<file path="config.mk">
export PLATFORM = asap7
export DESIGN_NAME = abro_arbiter
export DESIGN_NICKNAME = d
export VERILOG_FILES = /design/src/rtl/abro_arbiter.sv
export SDC_FILE = /design/constraint.sdc
export NUM_CORES = 1
export LEC_CHECK = 0
export ABC_AREA = 1
export BUFFER_PORTS_ARGS = -buffer_cell BUFx2_ASAP7_75t_R
export CORE_ASPECT_RATIO = 1.75
export CORE_UTILIZATION = 30
export CORNER = BC
export DETAILED_ROUTE_END_ITERATION = 10
export HOLD_SLACK_MARGIN = 5.0
export PLACE_DENSITY = 0.61
export SETUP_SLACK_MARGIN = 15.0
export SYNTH_ARGS = -nofsm -noshare
export SYNTH_HDL_FRONTEND = slang
export SYNTH_SLANG_ARGS = --single-unit
</file>
<file path="constraint.sdc">
# times in ps, capacitances in fF
create_clock -name clk -period 245 [get_ports clk]
set_input_delay 12.25 -clock clk [delete_from_list [all_inputs] [get_ports clk]]
set_output_delay 12.25 -clock clk [all_outputs]
set_load 1 [all_outputs]
</file>
<file path="src/rtl/abro_arbiter.sv">
// abro_arbiter: NUM_CH independent ABRO channels feeding a registered round-robin completion slot.
// Define ABRO_ARB_COUNT_EN to build the saturating accepted-completion counter on O_count.
module abro_arbiter #(
    parameter int NUM_CH = 4,
    parameter int CH_W   = 2
) (
    input  logic                  clk,
    input  logic                  reset,
    input  logic [NUM_CH-1:0]     A,
    input  logic [NUM_CH-1:0]     B,
    input  logic [NUM_CH-1:0]     R,
    input  logic                  O_ready,
    output logic                  O_valid,
    output logic [CH_W-1:0]       O_ch,
    output logic [3*NUM_CH-1:0]   State,
    output logic [15:0]           O_count
);
    typedef enum logic [2:0] {
        WAIT_AB = 3'd0,
        WAIT_B  = 3'd1,
        WAIT_A  = 3'd2,
        PEND    = 3'd3,
        GRANT   = 3'd4,
        DONE    = 3'd5
    } state_t;

    state_t            st [NUM_CH];
    logic [CH_W-1:0]   last, win;
    logic [NUM_CH-1:0] elig;
    logic              hs, withdraw, load, found;

    // A restart on the offered channel without acceptance frees the slot for a replacement.
    always_comb begin
        hs       = O_valid & O_ready;
        withdraw = O_valid & ~O_ready & R[O_ch];
        elig     = '0;
        win      = last;
        found    = 1'b0;
        for (int i = 0; i < NUM_CH; i++)
            elig[i] = (st[i] == PEND) && !R[i];
        for (int k = 1; k <= NUM_CH; k++)
            if (!found && elig[(int'(last) + k) % NUM_CH]) begin
                found = 1'b1;
                win   = CH_W'((int'(last) + k) % NUM_CH);
            end
        load = found & (~O_valid | hs | withdraw);
    end

    always_ff @(posedge clk) begin
        if (reset) begin
            for (int i = 0; i < NUM_CH; i++)
                st[i] <= WAIT_AB;
            O_valid <= 1'b0;
            O_ch    <= '0;
            last    <= CH_W'(NUM_CH - 1);
        end else begin
            for (int i = 0; i < NUM_CH; i++)
                if (R[i])
                    st[i] <= WAIT_AB;
                else
                    case (st[i])
                        WAIT_AB: st[i] <= (A[i] && B[i]) ? PEND : A[i] ? WAIT_B : B[i] ? WAIT_A : WAIT_AB;
                        WAIT_B:  st[i] <= B[i] ? PEND : WAIT_B;
                        WAIT_A:  st[i] <= A[i] ? PEND : WAIT_A;
                        PEND:    st[i] <= (load && win == CH_W'(i)) ? GRANT : PEND;
                        GRANT:   st[i] <= hs ? DONE : GRANT;
                        DONE:    st[i] <= DONE;
                        default: st[i] <= WAIT_AB;
                    endcase
            if (load) begin
                O_valid <= 1'b1;
                O_ch    <= win;
                last    <= win;
            end else if (hs || withdraw) begin
                O_valid <= 1'b0;
            end
        end
    end

    for (genvar g = 0; g < NUM_CH; g++) begin : g_state
        assign State[3*g +: 3] = st[g];
    end

`ifdef ABRO_ARB_COUNT_EN
    always_ff @(posedge clk) begin
        if (reset)
            O_count <= '0;
        else if (hs && O_count != 16'hFFFF)
            O_count <= O_count + 16'd1;
    end
`else
    assign O_count = '0;
`endif
endmodule

</file>
==> impl_results.md, run 1 <==
* Main flop type after synthesis: DFFHQNx1
* Longest Clk Path Bufs at 2
* RR Startpoint: last[0]
* Reg2Reg Capture Point: last[1]
* Slew HR at 81.3%
* Htree depth at 1
* Total track usage at 5.60%
* Max cap viols at 0
* Setup TNS at 0 ps
* Drt pass-1 iters at 2
* Syn_area_per_cell at 0.113 µm²
* Unrepaired setup endpoints after global routing: yes
* Buffers on Ports at 29
* Post-synthesis sequential area ratio at 20.1%
* DRC marker count from the first detailed-route iteration at 8
* Via-per-instance ratio at 5.24
* Top cells by count, synth: INVx1, OAI21x1, AOI21x1, NOR2x1
* Worst Hold Path EP: st[3][1]
* Synth unique cells at 25
* Cells after Synth at 217
* TritonCTS clock tree: done
* Die W at 8.85 µm
* Placer Congestion at 0.519
* Worst hold start: B[3]
* Yosys reg bits at 17
* Clock transition at path regs at 15 ps
* Gr ovfl total at 0
* Area Overhead vs Synth at 29.7%
* Peak VDD IR at 4410 µV
* HPWL after DPL at 459 µm
* Share of cells above drive strength 1 at 39.9%
* Final Power at 0.888 mW
* CP endpoint kind: register
* Diode count at 0
* Die height at 14.0 µm
* Synth warn at 1
* Final Hold Viols at 0
* Fmax at 4430 MHz
* # rows at 44
* Layout Nets at 302
* Status: completed
* Via count at 1961
* Asr flop ratio synth at 0%
* Detail Route Antenna Nets at 0
* Initial core utilization at 30.5%
* Most common cell in the netlist: INVx1
* Worst R2R Setup Slack at 19 ps
* PD cells at 27800 mW/mm²
* Final min period at 226 ps
* Top cells by area, synth: DFFHQNx1, OAI21x1, AOI21x1, NOR2x1, NOR2x2
* Die footprint at 124 µm²
* Vias in the first global route at 1986
* # clock sinks at 17
* Post-route DRC at 0
* Worst-margin pin slew at 59.8 ps
* Core ar. at 80.8 µm²
* Syn Std Cell Area at 24.6 µm²
* Setup crit start kind: register
* Worst skew pair latency at 39 ps
* Worst EP required at 272 ps
* Worst hold path cell count at 5
* CP Class: register to register
* CTS root buf: BUFx4
* Final setup violation count at 0
* Largest net degree at the start of global routing at 11
* Critical Path Fanout Max at 9
* Skew final at 1.58 ps
* Post-synth top area share at 20.1%
* Routed len/inst at 1.45 µm
* Crit path DAT at 253 ps
* Tcrit/Tclk final at 92.2%
* Post-synth top area cell: DFFHQNx1
* Post-Route WL at 544 µm
* Num CTS Buffers at 3
* HP Class: input port to register
* LEAKAGE at 19.0 nW
* Worst R2R Path Depth at 12
* Num ports at 46
* Fin. max-slew vios at 0
* First-pass GRT wire length at 862 µm
## metrics by stage
stage	cell area, µm²	hold WS, ps	setup slack (ps)	cells	utilization, %
finish	31.9	7.04	19.2	374	39.5
CTS	30.3	6.53	15.9	356	37.4
floorplan	25.3	15.2	23.8	232	-
detailed placement	28.5	29.2	12.1	334	35.2
global placement	28.5	29.0	11.6	334	35.2
global route	31.9	7.90	13.1	374	39.5
## logic make-up after synthesis
logic type / count (synthesis) / synth area share [%]
and+or+nand+nor: 74 / 33.3
DFF: 17 / 20.1
other: 1 / 0.178
buffers and inverters: 58 / 15.9
AOI/OAI and AO/OA: 66 / 29.8
xor gates and xnor gates: 1 / 0.651
## worst max-delay path by stage
| stage | startpoint | to | slack, ps |
|---|---|---|---|
| 5_1_grt | st[1][0] | last[1] | 13 |
| 2_1_floorplan | st[1][0] | st[1][1] | 24 |
| 6_report | last[0] | last[1] | 19 |
| 3_5_place_dp | st[3][0] | st[1][1] | 12 |
| 4_1_cts | st[3][0] | last[1] | 16 |
| 3_3_place_gp | st[3][0] | st[1][1] | 12 |
## routing by layer
metal	track usage (%)	wire length, µm	share of wire, %	vias to the layer above
M1	-	-	-	806
M2	8.14	146	27	1043
M3	14.1	329	60	84
M4	1.62	41	7.5	28
M5	2.76	28	5.1	0
M6	0	0	0	0
M7	0	0	0	-
## cell usage in the layout, fill, tap and decap left out, drive strengths merged
cell type / Yosys / final
NAND3: 8 / 8
OAI21: 28 / 28
NOR2: 28 / 28
DFFHQN: 17 / 17
OA21: 8 / 8
NOR3: 2 / 2
NAND2: 22 / 22
AOI21: 19 / 19
AND3: 6 / 6
XOR2: 1 / 1
TIELO: 1 / 16
BUF: 21 / 75
AND2: 3 / 3
OR4: 5 / 5
INV: 37 / 37
AOI211: 1 / 1
AO21: 10 / 10
## cell type report
type / count / area [µm²]
Fill cell: 452 / 48.9
Clock buffer: 4 / 0.379
Tap cell: 88 / 2.57
Tie cell: 16 / 0.700
Timing Repair Buffer: 71 / 5.72
Multi-Input combinational cell: 141 / 15.7
Inverter: 37 / 1.88
Sequential cell: 17 / 4.97
## sequential cells by signal, summed over array words and instances (netlist names)
register	flops
last	2
O_valid	1
st	12
O_ch	2
## worst max-delay path, cell delays in order (launching register included)
cell and delay [ps]:
DFFHQNx1 46, BUFx3 21, INVx5 9, BUFx3 15, AOI21x1 9, OAI21x1 14, NAND2x2 20, INVx3 12
NOR2x2 13, NOR2x2 14, NOR2x2 15, NAND2x2 10, NAND3x1 11
## repair_timing
action,CTS,global route
gates cloned,0,0
endpoints found under the hold margin,11,0
pin swaps,1,14
endpoints found under the setup margin,4,13
hold buffers,13,0
resized for setup,0,3
setup buffers,5,18
## where the power goes
part / leakage, nW / internal [mW] / total [mW] / switching [mW]
Sequential: 2.75 / 0.133 / 0.147 / 0.0138
Combinational: 16.0 / 0.238 / 0.672 / 0.434
Clock: 0.272 / 0.0346 / 0.0700 / 0.0354
Total: 19.0 / 0.405 / 0.888 / 0.483
Power figures use the tool's default switching activity.
==> run 2, diff against run 1 <==
PLACE_DENSITY = 0.5   (was 0.61)
==> run 2 against run 1 <==
Compared with the run above: cell count shrank 4.0%; global-route usage grew 0.12 points; via count shrank 7.3%; sequential share of layout area grew 0.72 points; sequential cell count is the same; critical path type unchanged; wire length shrank 1.7%; first-iteration DRC count grew to 2.5 times the previous value; register-to-register slack gained 2 ps; clock skew shrank 0.13 ps.
==> impl_results.md, run 2 (same netlist as run 1, synthesis figures left out) <==
* # rows at 44
* Slew HR at 82.1%
* Top flop regs: st: 12 flops, O_ch: 2 flops, last: 2 flops
* Placer Congestion at 0.502
* Tcrit/Tclk final at 91.5%
* Post-route DRC at 0
* Reg2Reg Capture Point: O_ch[0]
* Worst R2R Path Depth at 9
* Peak VDD IR at 4280 µV
* Setup TNS at 0 ps
* CP Class: register to register
* Num CTS Buffers at 3
* Largest net degree at the start of global routing at 11
* Layout Nets at 287
* Total track usage at 5.72%
* Routed len/inst at 1.49 µm
* Area Overhead vs Synth at 23.9%
* TritonCTS clock tree: done
* Worst-margin pin slew at 57.2 ps
* Commonest non-fill, non-tap cells in the layout: BUFx2, INVx1, OAI21x1, AOI21x1, NOR2x1
* Diode count at 0
* Die W at 8.85 µm
* LEAKAGE at 17.2 nW
* # clock sinks at 17
* HPWL after DPL at 481 µm
* Via count at 1818
* Unrepaired setup endpoints after global routing: yes
* Commonest non-fill, non-tap cell in the layout: BUFx2
* Longest Clk Path Bufs at 2
* First-pass GRT wire length at 858 µm
* Worst R2R Setup Slack at 21 ps
* Die height at 14.0 µm
* Vias in the first global route at 1895
* Drt pass-1 iters at 2
* Crit path capture: O_ch[0]
* Htree depth at 1
* Detail Route Antenna Nets at 0
* Core ar. at 80.8 µm²
* CP endpoint kind: register
* Skew final at 1.45 ps
* Setup crit start kind: register
* Finished Core Util at 37.8%
* Clock transition at path regs at 15 ps
* DRC marker count from the first detailed-route iteration at 20
* Status: completed
* Buffers on Ports at 29
* Largest register FFs at 12
* Crit path DAT at 256 ps
* Worst skew pair latency at 39 ps
* Final setup violation count at 0
* Share of cells above drive strength 1 at 36.2%
* Fin. max-slew vios at 0
* Num ports at 46
* Critical path launch point: last[0]
* HP Class: input port to register
* Die footprint at 124 µm²
* RR Startpoint: last[0]
* Final min period at 224 ps
* Via-per-instance ratio at 5.06
* Post-Route WL at 535 µm
* CTS root buf: BUFx4
* Final Hold Viols at 0
* Critical Path Fanout Max at 7
* Initial core utilization at 30.5%
* Gr ovfl total at 0
* Max cap viols at 0
* PD cells at 27900 mW/mm²
* Worst EP required at 277 ps
* Register with the most flip-flops: st
* Fmax at 4460 MHz
run 2: changes by cell type in the layout (fill, tap and decap cells not counted), sizes merged:
| cell | previous run | this run |
|---|---|---|
| BUF | 75 | 60 |
run 2: worst max-delay path, stage by stage, from the launching register on:
cell and delay, ps:
DFFHQNx2 53, BUFx4f 23, OAI21x1 16, NAND2x1 16, NAND2x2 11, OAI21x1 13
BUFx3 18, AOI21x1 8, OAI21x1 30, AND3x1 25
run 2: where the power goes:
part | total [mW] | switching (mW) | leakage (nW) | internal (mW)
clock | 0.0700 | 0.0354 | 0.272 | 0.0346
combinational | 0.630 | 0.416 | 14.1 | 0.214
sequential | 0.150 | 0.0167 | 2.74 | 0.133
total | 0.850 | 0.468 | 17.2 | 0.382
run 2: repair_timing:
item                       CTS  global route
hold buffers                13             0
setup buffers                1             4
setup endpoints to repair    3            12
resized for setup            1             2
pin swaps                    0             4
hold endpoints to repair    11             0
run 2: worst min-delay path by stage:
stage / start / to / slack, ps / depth (start not counted)
after floorplan: B[1] / st[1][1] / 15 / 2
after global routing: R[1] / st[1][2] / 7 / 4
final: B[3] / st[3][1] / 7 / 5
after detailed placement: B[1] / st[1][1] / 29 / 3
after CTS: B[3] / st[3][1] / 6 / 5
after global placement: B[1] / st[1][1] / 29 / 3
run 2: stage by stage:
| step | setup WS (ps) | hold WS (ps) | area (µm²) | instances | total power [mW] |
|---|---|---|---|---|---|
| after detailed placement | 12.3 | 29.4 | 28.7 | 337 | 0.756 |
| after floorplan | 23.8 | 15.2 | 25.3 | 232 | 0.707 |
| after CTS | 16.2 | 6.40 | 30.1 | 355 | 0.830 |
| after global placement | 12.3 | 29.4 | 28.7 | 337 | 0.757 |
| final | 20.9 | 6.84 | 30.5 | 359 | 0.850 |
| after global routing | 13.6 | 7.25 | 30.5 | 359 | 0.885 |
run 2: area by class of cell:
type / count / area [µm²]
Multi-Input combinational cell: 141 / 15.7
Fill cell: 426 / 50.3
Sequential cell: 17 / 4.97
Timing Repair Buffer: 56 / 4.32
Clock buffer: 4 / 0.379
Tie cell: 16 / 0.700
Inverter: 37 / 1.87
Tap cell: 88 / 2.57
run 2: layer usage:
| metal | wire, µm | up-vias | GRT usage (%) |
|---|---|---|---|
| M1 | - | 776 | - |
| M2 | 155 | 946 | 8.94 |
| M3 | 317 | 71 | 14.0 |
| M4 | 35 | 25 | 1.62 |
| M5 | 26 | 0 | 2.69 |
| M6 | 0 | 0 | 0 |
| M7 | 0 | - | 0 |
